### config.mk
export PLATFORM = asap7
export DESIGN_NAME = serial_fa_adder
export DESIGN_NICKNAME = d
export VERILOG_FILES = /design/src/rtl/serial_fa_adder.sv
export SDC_FILE = /design/constraint.sdc
export NUM_CORES = 1
export LEC_CHECK = 0
export BUFFER_PORTS_ARGS = -buffer_cell BUFx2_ASAP7_75t_R
export CORE_UTILIZATION = 30
export CORNER = TC
export CTS_CLUSTER_DIAMETER = 50
export DETAILED_ROUTE_END_ITERATION = 8
export REMOVE_ABC_BUFFERS = 1
export SLEW_MARGIN = 20
export SYNTH_ARGS = -nofsm -noshare
export SYNTH_HDL_FRONTEND = slang
export SYNTH_SLANG_ARGS = --single-unit
### constraint.sdc
# times in ps, capacitances in fF
create_clock -name clk -period 580 [get_ports clk]
set_clock_uncertainty 20 [all_clocks]
set_input_delay 116 -clock clk [delete_from_list [all_inputs] [get_ports clk]]
set_output_delay 116 -clock clk [all_outputs]
set_load 2 [all_outputs]
### src/rtl/serial_fa_adder.sv
// serial_fa_adder: bit-serial adder/subtractor built on one decoder-based
// full-adder cell. Operands load in parallel, are processed LSB-first one bit
// per clock, and the result is returned in parallel with carry-out.
//
// Parameters:
//   WIDTH   operand/result width in bits (2..32)
// Ports:
//   clk     rising-edge clock
//   rst     asynchronous active-high reset
//   start   request, accepted only in IDLE
//   sub     0 = a+b, 1 = a-b (sampled with start)
//   a, b    operands (sampled with start)
//   busy    high while bits are being processed
//   done    one-cycle pulse when the result is complete
//   sum     result, held until the next accepted start
//   cout    final carry (for subtract, 1 = no borrow)
//   ovf     signed overflow
//
// Optional feature macro: SERIAL_FA_OVF_EN
//   defined   -> ovf reports signed overflow of the completed operation
//   undefined -> ovf is tied low and no overflow logic is built
module serial_fa_adder #(
   parameter int unsigned WIDTH = 8
) (
   input  logic             clk,
   input  logic             rst,
   input  logic             start,
   input  logic             sub,
   input  logic [WIDTH-1:0] a,
   input  logic [WIDTH-1:0] b,
   output logic             busy,
   output logic             done,
   output logic [WIDTH-1:0] sum,
   output logic             cout,
   output logic             ovf
);

   localparam int unsigned CNT_W = (WIDTH > 1) ? $clog2(WIDTH) : 1;
   localparam logic [CNT_W-1:0] LAST_BIT = CNT_W'(WIDTH - 1);

   typedef enum logic [1:0] {
      IDLE = 2'd0,
      RUN  = 2'd1,
      DONE = 2'd2
   } state_t;

   state_t           state;
   state_t           state_nxt;
   logic             accept;
   logic             last_bit;

   logic [WIDTH-1:0] a_sh;
   logic [WIDTH-1:0] b_sh;
   logic             carry;
   logic [CNT_W-1:0] cnt;

   logic [2:0]       dec_in;
   logic [7:0]       minterm;
   logic             s_bit;
   logic             c_bit;

   // Full-adder cell: 3-to-8 minterm decoder, sum and carry as OR of minterms
   always_comb begin
      dec_in  = {a_sh[0], b_sh[0], carry};
      minterm = 8'b0000_0001 << dec_in;
      s_bit   = minterm[1] | minterm[2] | minterm[4] | minterm[7];
      c_bit   = minterm[3] | minterm[5] | minterm[6] | minterm[7];
   end

   // State register
   always_ff @(posedge clk or posedge rst) begin
      if (rst) begin
         state <= IDLE;
      end else begin
         state <= state_nxt;
      end
   end

   // Next-state logic and datapath strobes
   always_comb begin
      state_nxt = state;
      accept    = 1'b0;
      last_bit  = 1'b0;
      case (state)
         IDLE: begin
            if (start) begin
               accept    = 1'b1;
               state_nxt = RUN;
            end
         end
         RUN: begin
            if (cnt == LAST_BIT) begin
               last_bit  = 1'b1;
               state_nxt = DONE;
            end
         end
         DONE: begin
            state_nxt = IDLE;
         end
         default: begin
            state_nxt = IDLE;
         end
      endcase
   end

   // Status flags registered from the next state so they track state exactly
   always_ff @(posedge clk or posedge rst) begin
      if (rst) begin
         busy <= 1'b0;
         done <= 1'b0;
      end else begin
         busy <= (state_nxt == RUN);
         done <= (state_nxt == DONE);
      end
   end

   // Operand shifters, running carry, bit counter, result and carry-out
   always_ff @(posedge clk or posedge rst) begin
      if (rst) begin
         a_sh  <= '0;
         b_sh  <= '0;
         carry <= 1'b0;
         cnt   <= '0;
         sum   <= '0;
         cout  <= 1'b0;
      end else if (accept) begin
         // Subtract is a + ~b + 1: invert b and seed the carry with 1
         a_sh  <= a;
         b_sh  <= sub ? ~b : b;
         carry <= sub;
         cnt   <= '0;
         sum   <= '0;
      end else if (state == RUN) begin
         sum   <= {s_bit, sum[WIDTH-1:1]};
         carry <= c_bit;
         a_sh  <= {1'b0, a_sh[WIDTH-1:1]};
         b_sh  <= {1'b0, b_sh[WIDTH-1:1]};
         cnt   <= cnt + CNT_W'(1);
         if (last_bit) begin
            cout <= c_bit;
         end
      end
   end

`ifdef SERIAL_FA_OVF_EN
   // During the MSB cycle the carry register holds the carry into the MSB
   always_ff @(posedge clk or posedge rst) begin
      if (rst) begin
         ovf <= 1'b0;
      end else if (accept) begin
         ovf <= 1'b0;
      end else if (last_bit) begin
         ovf <= carry ^ c_bit;
      end
   end
`else
   assign ovf = 1'b0;
`endif

endmodule

Yosys cells after proc, flatten, opt, wreduce, memory -nomap -nowiden. Cells that the tools add are included.

Output and inout port bits: 12. Word-level logic and storage cells: 44. Register bits after elaboration: 33. Input bits: 20.

Multiplexer cells: 18. Reduce and logical (&&, ||, !) cells: 3. Bitwise gates (word level): 8. Shift operators: 1. Equal/unequal tests: 4. Add/sub/neg operators: 1.

Operators with widths (count): two-way mux 8 bit (7); inverter 8 bit (1); left shift 1 x 3 -> 8 bit, first input constant (1); two-way mux 1 bit (6); two-way mux 3 bit (2); bitwise OR 1 bit (6); equality test 2 x 1 -> 1 bit, second input constant (2); two-way mux 2 bit (2); one-hot mux 2 bit (2 select lines) (1); adder 3 x 1 -> 3 bit, second input constant (1); equality test 3 bit, second input constant (1); AND reduction 3 bit (1); equality test 2 bit, second input constant (1); logical NOT 2 bit (1); nonzero test 2 bit (1); inverter 1 bit (1).

Logic depth before layout (Yosys ltp). Gate-level depths: netlist (run 1).

Depth in word-level cells: 6. Depth in mapped cells: 5. Gate-level depth less buffers: 4.

Worst setup path before layout (run 1). Ideal clock, no wire load.

Path type: reg2out. Start point: register busy. End point: output busy. Arrival time: 136.1 ps. Path buffers: 2. Cell stages (with the launch flop): 4. Required time: 444.0 ps. Setup slack: 307.9 ps. Path through: DFFASRHQNx1 > INVx2 > BUFx3 > BUFx3.

RTL lines: from (decl) (line 31) `output logic busy,`; from (signal assigned) (line 112) `busy <= (state_nxt == RUN);`.

No word-level cell between the ends.

Worst setup path after layout (run 1).
Start point: register busy. End point: output busy.

No word-level cell between the ends.

==> results of run 1 <==
-- Yosys cell counts (2+ instances only) --
master	count	area [um^2]
DFFASRHQNx1	31	11.8
AOI22x1	7	1.02
AND3x1	9	0.787
AO22x1	8	1.05
OAI21x1	3	0.350
XOR2x2	9	1.44
AO32x1	8	0.933
INVx2	3	0.175
AND2x2	2	0.175
BUFx3	3	0.262
AO21x1	17	1.49
BUFx2	6	0.437
AO221x1	2	0.292
INVx1	30	1.31
-- power by group through the flow --
stage	Sequential, W	Clock (W)	Combinational, W
5_1_grt	0.000122	0.0000449	0.000149
3_3_place_gp	0.000121	0	0.000139
3_5_place_dp	0.000122	0	0.000140
2_1_floorplan	0.000122	0	0.000112
6_report	0.000119	0.0000426	0.000140
4_1_cts	0.000120	0.0000431	0.000141
-- per-stage QoR --
step,hold slack [ps],power (W)
3_3_place_gp,36.1,0.000260
4_1_cts,35.7,0.000303
2_1_floorplan,34.3,0.000234
3_5_place_dp,36.7,0.000262
6_report,35.9,0.000302
5_1_grt,37.6,0.000315
-- per-layer routing --
layer  up-vias  global-route usage (%)  part of all wire (%)
M1         595                       -                     -
M2         830                    9.41                    39
M3          63                    8.54                    46
M4          19                    2.58                    10
M5           0                    2.05                   4.5
M6           0                       0                     0
M7           -                       0                     0
-- flip-flops by register name (all words and copies together) (netlist names) --
name	flops
done	1
a_sh	8
cnt	3
cout	1
b_sh	8
sum	8
busy	1
carry	1
-- worst max-delay path, stage by stage, from the launching register on --
cell	delay, ps
DFFASRHQNx1	99
INVx2	58
BUFx2	36
-- layout by cell type, fill, tap and decap left out, drive strengths merged, types with 2 or more instances in the layout --
| master | count |
|---|---|
| BUF | 41 |
| INV | 33 |
| DFFASRHQN | 31 |
| TIEHI | 31 |
| AO21 | 17 |
| AND3 | 10 |
| XOR2 | 9 |
| AO32 | 8 |
| AO22 | 8 |
| AOI22 | 7 |
| OAI21 | 3 |
| AND2 | 3 |
| AO221 | 2 |
-- final cells by class --
cell class | instances | area [um^2] | area share [%]
clock buffer | 8 | 0.787 | 2.76
inverter | 33 | 1.49 | 5.20
multi-input combinational | 75 | 8.72 | 30.5
sequential | 31 | 11.8 | 41.1
tap | 64 | 1.87 | 6.53
tie | 32 | 1.40 | 4.90
timing repair buffer | 33 | 2.57 | 8.98
-- kinds of logic (layout without fill, tap and decap cells) --
| group | after synthesis | count (layout) | synth area share (%) |
|---|---|---|---|
| flops | 31 | 31 | 51.3 |
| simple gates | 17 | 17 | 7.13 |
| other cells | 2 | 32 | 0.382 |
| fa+ha+maj | 1 | 1 | 0.573 |
| compound gates | 47 | 47 | 23.4 |
| buf+inv | 43 | 74 | 10.2 |
| xor+xnor | 10 | 10 | 7.01 |
-- how the worst max path moves through the flow --
stage               start  slack (ps)  endpoint
floorplan            busy         254   b_sh[1]
global placement     busy         222   b_sh[2]
detailed placement   busy         216   b_sh[3]
CTS                  busy         197      busy
global route         busy         188      busy
finish               busy         198      busy
==> flow_summary_export.csv, run 1 <==
group,metric,value,unit
drt,post_drt_via_cell_ratio,5.46,
setup_path,r2r-start,"busy",
die,die_extent_in_y,10.7,um
die,core_region_area,75.1,um^2
placement,placed_cells,268,
power,static-leakage-power,17.1,nW
drt,wl_m4,39,um
global_routing,grt_pass1_vias,1483,
drt,route.detailed.drc,0,
clock_network,clock_tree_root_driver_cell,"BUFx2",
worst_hold_path,min_path_cells,1,
clock_network,numClockSinks,31,
placement,place_ws,216,ps
drt,postRouteWirelength,380,um
die,dieArea,115,um^2
power,power.switching_fraction,36.4,%
die,row_count,32,
final_layout,synthToLayoutAreaGrowth,24.8,%
synthesis,synth_ff_type,"DFFASRHQNx1",
timing,min_period,382,ps
clock_network,post_cts_resized,0,
timing,max-slew-margin-rel,40.2,%
flow_run,timing.max_cap.violations,0,
clock_network,cts_tree,"done",
setup_path,cp.arrival,246,ps
setup_path,ff2ff_setup_slack,211,ps
timing,report.final.hold_viol_count,0,
synthesis,syn_avg_cell_area,0.152,um^2
global_routing,track_usage,4.56,%
final_layout,number_of_cells_in_the_finished_layout_apart_from_fillers,276,
timing,period_share,65.9,%
die,ioPinCount,32,
final_layout,antenna_cells_inserted,0,
outcome,status,"finished, final reports clean",
die,die_width,10.7,um
power,p_clk_share,14.1,%
drt,detailedRoute.firstIterationViolations,22,
power,switching_power,0.000110,W
setup_path,cp.required,444,ps
setup_path,worstSetupStartpointType,"register",
final_layout,design.final.nets,231,
timing,setup-violations-final,0,
setup_path,worstRegToRegCells,4,
synthesis,synth_sequential_area_ratio,51.3,%
setup_path,worst-path-max-fanout,20,
setup_path,crit_type,"register to output pin",
synthesis,warning_count_from_the_yosys_run,1,
synthesis,ys_ff_latch,31,
power,power.sequential.fraction,39.6,%
synthesis,synthesis.area,22.9,um^2
final_layout,nFillCells,396,
clock_network,worstSkewPairLatency,50,ps
power,pwr_density_cell,10600,mW/mm^2
die,floorplan.initialDensity,30.5,%
global_routing,grt_start_max_net_pins,27,
placement,dp_hpwl,287,um
placement,placement.cell_area,27.8,um^2
worst_hold_path,hold_start,"a_sh[3]",
drt,m2_length,147,um
placement,routabilityCongestion,0.493,
drt,routed_wire_length_per_instance,1.38,um
timing,tightestPinTransition,191,ps
power,power.ir.vdd_worst,1920,uV
timing,rsz0062_at_grt,"false",
placement,io_buffers,30,
drt,num_vias,1507,
timing,max_freq,2620,MHz
clock_network,post_cts_hold_buffer_count,0,
synthesis,synth_async_sr_flop_share,100,%
worst_hold_path,hold_class,"register to register",
drt,firstDrtPassIters,3,
clock_network,clkSlewWorstSetupHoldPaths,29,ps
global_routing,grt_pass1_wl,649,um
power,cellInternalPower,0.000192,W
timing,total_negative_setup_slacks,0,ps
clock_network,tritoncts.num_buffers,5,
drt,wl_m3,176,um
drt,ant_nets,0,
final_layout,fin_area,28.6,um^2
final_layout,post-route-util,38.0,%
timing,timing.final.max_slew_violations,0,
clock_network,max-clock-path-buffers,2,
setup_path,timing.rr.end,"b_sh[4]",
clock_network,postCtsSetupRepairBufs,0,
worst_hold_path,min_delay_worst_endpoint,"a_sh[3]",
synthesis,postSynthCellCount,151,
final_layout,drive_above_1_share,28.8,%
global_routing,global_route.overflow_total,0,
timing,setup_ws,198,ps
synthesis,yosysUniqueCellTypes,27,
setup_path,crit_end_element,"output pin",
clock_network,cts.htree.levels,2,
power,power_frac_comb,46.3,%
Note: power is estimated with default switching activity, not from simulation.
==> run 2, diff against run 1 <==
--- a/config.mk
+++ b/config.mk
@@ -5,6 +5,7 @@
 export SDC_FILE = /design/constraint.sdc
 export NUM_CORES = 1
 export LEC_CHECK = 0
+export ABC_AREA = 1
 export BUFFER_PORTS_ARGS = -buffer_cell BUFx2_ASAP7_75t_R
 export CORE_UTILIZATION = 30
 export CORNER = TC
==> constraint.sdc (replaced) <==
# times in ps, capacitances in fF
create_clock -name clk -period 380 [get_ports clk]
set_clock_uncertainty 20 [all_clocks]
set_input_delay 76 -clock clk [delete_from_list [all_inputs] [get_ports clk]]
set_output_delay 76 -clock clk [all_outputs]
set_load 2 [all_outputs]
==> run 2 against run 1 <==
Effect of this change:
- utilization down 0.20 points
- critical endpoint is now done
- sequential cell count unchanged
- critical path depth unchanged
- non-clock buffer count down 1
- routed wire length down 1.8%
- final area up 5.8%
==> flow_summary_export.csv, run 2 <==
group,metric,value,unit
setup_path,critPathBufInv,2,
drt,routed_wire_length_per_instance,1.27,um
drt,route.detailed.drc,0,
synthesis,synth_sequential_area_ratio,47.9,%
die,row_count,33,
drt,num_vias,1447,
setup_path,crit_type,"register to output pin",
placement,io_buffers,30,
clock_network,tritoncts.num_buffers,5,
synthesis,largest_area_contributor_in_the_synthesized_netlist,"DFFASRHQNx1",
synthesis,yosysUniqueCellTypes,22,
timing,tightestPinTransition,132,ps
setup_path,path_cells,"INVx2 -> BUFx2",
timing,period_share,72.9,%
setup_path,timing.rr.end,"cout",
final_layout,biggestRegsByFlops,"a_sh x8, b_sh x8, sum x8",
timing,timing.final.max_slew_violations,0,
clock_network,cts.htree.levels,2,
synthesis,postSynthCellCount,164,
synthesis,yosysMostFrequentCell,"NAND2x1",
global_routing,grt_pass1_wl,654,um
synthesis,synth_async_sr_flop_share,100,%
timing,max_freq,3610,MHz
final_layout,design.final.nets,246,
clock_network,post_cts_resized,0,
setup_path,timing.critical_path.slowest_cell_delay,83,ps
synthesis,post_synth_most_frequent_cells,"33 x NAND2x1, 31 x DFFASRHQNx1, 26 x INVx1",
setup_path,crit_slowest_cell,"DFFASRHQNx1",
die,die_extent_in_y,11.0,um
clock_network,clkSlewWorstSetupHoldPaths,29,ps
setup_path,timing.critical_path.from,"done",
synthesis,synth_ff_type,"DFFASRHQNx1",
timing,max-slew-margin-rel,58.7,%
power,static-leakage-power,18.4,nW
final_layout,most_common_cell_after_layout_fill_and_taps_aside,"BUFx2",
power,power.ir.vdd_worst,3030,uV
final_layout,layout.cells.most_common_list,"37 x BUFx2, 33 x NAND2x1, 31 x DFFASRHQNx1, 31 x TIEHIx1, 26 x INVx1",
die,floorplan.initialDensity,30.7,%
setup_path,cp.required,284,ps
placement,placement.cell_area,29.5,um^2
worst_hold_path,hold_start,"a[7]",
timing,report.final.hold_viol_count,0,
worst_hold_path,hold_class,"input pin to register",
drt,firstDrtPassIters,3,
final_layout,antenna_cells_inserted,0,
die,ioPinCount,32,
timing,min_period,277,ps
die,die_width,11.0,um
setup_path,worst-path-max-fanout,4,
die,core_region_area,79.9,um^2
synthesis,synth.area.top_cells,"DFFASRHQNx1 48%, NAND2x1 12%, XOR2x2 5.9%",
power,pwr_density_cell,14100,mW/mm^2
timing,total_negative_setup_slacks,0,ps
setup_path,worstSetupStartpointType,"register",
clock_network,worstSkewPairLatency,50,ps
clock_network,clock_tree_root_driver_cell,"BUFx2",
synthesis,warning_count_from_the_yosys_run,1,
flow_run,timing.max_cap.violations,0,
clock_network,max-clock-path-buffers,2,
global_routing,global_route.overflow_total,0,
synthesis,ys_ff_latch,31,
outcome,status,"finished, final reports clean",
final_layout,synthToLayoutAreaGrowth,23.2,%
timing,setup-violations-final,0,
clock_network,cts_tree,"done",
global_routing,grt_start_max_net_pins,32,
drt,post_drt_via_cell_ratio,4.94,
synthesis,netlist.area_leader.share,47.9,%
setup_path,ff2ff_setup_slack,118,ps
clock_network,postCtsSetupRepairBufs,0,
synthesis,synthesis.area,24.5,um^2
setup_path,r2r-start,"done",
setup_path,crit_end_element,"output pin",
final_layout,fin_area,30.2,um^2
setup_path,worstRegToRegCells,4,
worst_hold_path,min_delay_worst_endpoint,"a_sh[7]",
setup_path,cp.arrival,181,ps
timing,rsz0062_at_grt,"false",
placement,dp_hpwl,277,um
clock_network,numClockSinks,31,
global_routing,track_usage,4.19,%
final_layout,drive_above_1_share,30.8,%
clock_network,post_cts_hold_buffer_count,0,
drt,detailedRoute.firstIterationViolations,13,
worst_hold_path,min_path_cells,2,
die,dieArea,122,um^2
placement,routabilityCongestion,0.497,
drt,postRouteWirelength,373,um
global_routing,grt_pass1_vias,1464,
setup_path,critPathTopFamily,"flip-flops",
synthesis,syn_avg_cell_area,0.150,um^2
drt,ant_nets,0,
## run 2: changes by cell type in the layout (fill, tap and decap cells not counted), moves of 9 or more
cell / change
NAND2x1: +33
AO21x1: -17
AND3x1: -9
AO22x2: +9
NOR2x1: +9
## run 2: worst max path at each step
| stage | end | depth (start not counted) |
|---|---|---|
| detailed placement | busy | 4 |
| global route | done | 2 |
| CTS | done | 2 |
| finish | done | 2 |
| floorplan | a_sh[3] | 5 |
| global placement | b_sh[3] | 5 |
## run 2: worst reg2reg max path, stage delays in order, from the launching register on
cell and delay [ps]:
DFFASRHQNx1 83, NAND2x1 78, NOR2x1 44, INVx1 20
OAI21x1 11
## run 2: cells by family (layout without fill, tap and decap cells)
family	after synthesis	in the layout	synth area share, %
AND/OR/NAND/NOR	50	50	18.6
buffers and inverters	36	69	7.96
AO/OA/AOI/OAI	35	35	18.7
flip-flops	31	31	47.9
XOR/XNOR	10	10	6.54
other	2	32	0.357
## run 2: layout make-up
class | count | area, um^2
Fill cell | 413 | 49.6
Sequential cell | 31 | 11.8
Tie cell | 32 | 1.40
Inverter | 29 | 1.33
Timing Repair Buffer | 32 | 2.36
Multi-Input combinational cell | 95 | 10.7
Tap cell | 66 | 1.92
Clock buffer | 8 | 0.714
## run 2: power by group
group	switching (W)	total (W)	internal, W
registers	0.0000238	0.000162	0.000138
logic	0.000123	0.000205	0.0000823
clock network	0.0000317	0.0000611	0.0000294
## run 2: metal layers
metal,global-route usage [%],wire [um]
M2,8.92,146
M3,7.76,174
M4,2.00,32
M5,2.05,19
M6,0,0
M7,0,0
## run 2: metrics by stage
step | setup WS (ps) | utilization, % | hold WS [ps] | power [W] | instances
after global placement | 122 | 36.9 | 42.8 | 0.000371 | 285
after detailed placement | 118 | 36.9 | 43.2 | 0.000373 | 285
after floorplan | 78.8 | - | 40.0 | 0.000334 | 187
after CTS | 100 | 37.8 | 17.3 | 0.000432 | 293
final | 103 | 37.8 | 19.2 | 0.000428 | 293
after global routing | 94.8 | 37.8 | 14.8 | 0.000448 | 293
==> run 3, diff against run 2 <==
==> constraint.sdc (replaced) <==
# times in ps, capacitances in fF
create_clock -name clk -period 260 [get_ports clk]
set_clock_uncertainty 20 [all_clocks]
set_input_delay 52 -clock clk [delete_from_list [all_inputs] [get_ports clk]]
set_output_delay 52 -clock clk [all_outputs]
set_load 2 [all_outputs]
==> run 3 against run 2 <==
Effect of this change:
- power grew 52%
- sequential share of layout area shrank 1.3 points
- global-route usage is essentially flat
- clock power grew 59%
- sequential cell count is the same
- die area is the same
- routed wire length grew 2.1%
- final cell count grew 4.1%
- setup slack lost 93 ps
- largest cell class unchanged
- largest power group unchanged
- highest routed layer unchanged
==> flow_summary_export.csv, run 3 (synthesized netlist as in run 2, its figures left out) <==
group,metric,value,unit
placement,place_ws,23.0,ps
clock_network,tritoncts.num_buffers,5,
drt,route.detailed.drc,0,
worst_hold_path,hold_class,"input pin to asynchronous set/reset pin",
timing,rsz0062_at_grt,"false",
setup_path,crit_type,"register to output pin",
power,pwr_density_cell,20800,mW/mm^2
timing,tightestPinTransition,94.7,ps
final_layout,synthToLayoutAreaGrowth,27.6,%
final_layout,biggestRegsByFlops,"a_sh x8, b_sh x8, sum x8",
final_layout,fin_area,31.3,um^2
clock_network,post_cts_resized,0,
final_layout,drive_above_1_share,34.3,%
die,die_width,11.0,um
setup_path,cp.required,188,ps
drt,postRouteWirelength,381,um
final_layout,register_area,11.8,um^2
timing,min_period,250,ps
setup_path,timing.rr.end,"a_sh[0]",
clock_network,numClockSinks,31,
placement,routabilityCongestion,0.490,
final_layout,most_common_cell_after_layout_fill_and_taps_aside,"BUFx2",
timing,max-slew-margin-rel,70.4,%
setup_path,timing.critical_path.slowest_cell_delay,80,ps
setup_path,cp.arrival,178,ps
die,die_extent_in_y,11.0,um
drt,num_vias,1527,
drt,firstDrtPassIters,2,
setup_path,worstRegToRegCells,6,
final_layout,layout.cells.most_common_list,"43 x BUFx2, 33 x NAND2x1, 31 x DFFASRHQNx1, 31 x TIEHIx1, 26 x INVx1",
clock_network,worstSkewPairLatency,51,ps
power,static-leakage-power,19.9,nW
drt,post_drt_via_cell_ratio,5.01,
timing,period_share,96.3,%
setup_path,crit_slowest_cell,"DFFASRHQNx1",
global_routing,grt_pass1_vias,1490,
power,power.ir.vdd_worst,4790,uV
clock_network,max-clock-path-buffers,2,
clock_network,clkSlewWorstSetupHoldPaths,31,ps
drt,routed_wire_length_per_instance,1.25,um
placement,dp_hpwl,283,um
final_layout,number_of_cells_in_the_finished_layout_apart_from_fillers,305,
placement,placement.cell_area,29.8,um^2
placement,io_buffers,30,
timing,timing.final.max_slew_violations,0,
setup_path,worst-path-max-fanout,4,
die,ioPinCount,32,
timing,setup-violations-final,0,
setup_path,ff2ff_setup_slack,21,ps
timing,max_freq,3990,MHz
global_routing,track_usage,4.23,%
power,p_total,0.000650,W
global_routing,grt_start_max_net_pins,32,
setup_path,r2r-start,"busy",
final_layout,design.final.nets,258,
clock_network,cts_tree,"done",
die,row_count,33,
global_routing,global_route.overflow_total,0,
setup_path,crit_end_element,"output pin",
setup_path,path_cells,"INVx3 -> BUFx2",
clock_network,cts.htree.levels,2,
die,dieArea,122,um^2
placement,placed_cells,288,
final_layout,nFillCells,426,
timing,total_negative_setup_slacks,0,ps
drt,detailedRoute.firstIterationViolations,24,
timing,setup_ws,9.65,ps
final_layout,antenna_cells_inserted,0,
die,core_region_area,79.9,um^2
final_layout,multiInputGateArea,10.7,um^2
die,floorplan.initialDensity,30.7,%
clock_network,clock_tree_root_driver_cell,"BUFx2",
drt,ant_nets,0,
outcome,status,"finished, final reports clean",
timing,report.final.hold_viol_count,0,
flow_run,timing.max_cap.violations,0,
setup_path,worstSetupStartpointType,"register",
global_routing,grt_pass1_wl,654,um
[run 3: how the worst max path moves through the flow]
stage	startpoint	end	slack (ps)	cells past startpoint
floorplan	busy	a_sh[3]	-41	5
global placement	done	a_sh[7]	26	3
detailed placement	busy	a_sh[2]	23	6
CTS	done	done	4	2
global route	busy	busy	3	2
finish	busy	busy	10	2
[run 3: layout make-up]
class,count,area share (%)
flip-flops and latches,31,37.5
multi-input cells,95,34.3
repair buffers,44,10.7
well taps,66,6.15
tie cells,32,4.47
inverters,29,4.24
clock buffers,7,2.28
clock inverters,1,0.279
[run 3: stage by stage]
step	util [%]	hold WS, ps
floorplan	-	37.7
global placement	37.3	42.2
detailed placement	37.3	43.8
CTS	39.1	9.62
global route	39.2	7.74
finish	39.2	10.2
[run 3: repair_timing]
action / CTS / global route
setup buffers: 0 / 1
endpoints found under the setup margin: 0 / 1
hold buffers: 8 / 0
endpoints found under the hold margin: 8 / 0
[run 3: layer usage]
metal | global-route usage [%] | routed length [um] | vias up
M5 | 2.35 | 22 | 0
M3 | 8.11 | 178 | 60
M2 | 8.63 | 149 | 823
M6 | 0 | 0 | 0
M1 | - | - | 623
M4 | 1.77 | 31 | 21
M7 | 0 | 0 | -
[run 3: power breakdown]
group | internal (W) | total, W | switching, W
logic | 0.000132 | 0.000316 | 0.000183
registers | 0.000201 | 0.000237 | 0.0000354
clock network | 0.0000470 | 0.0000972 | 0.0000503
[run 3: critical path, delay by kind of cell (launching register included)]
family / cells / cell delay [ps]
buffers and inverters: 2 / 47
DFF: 1 / 80
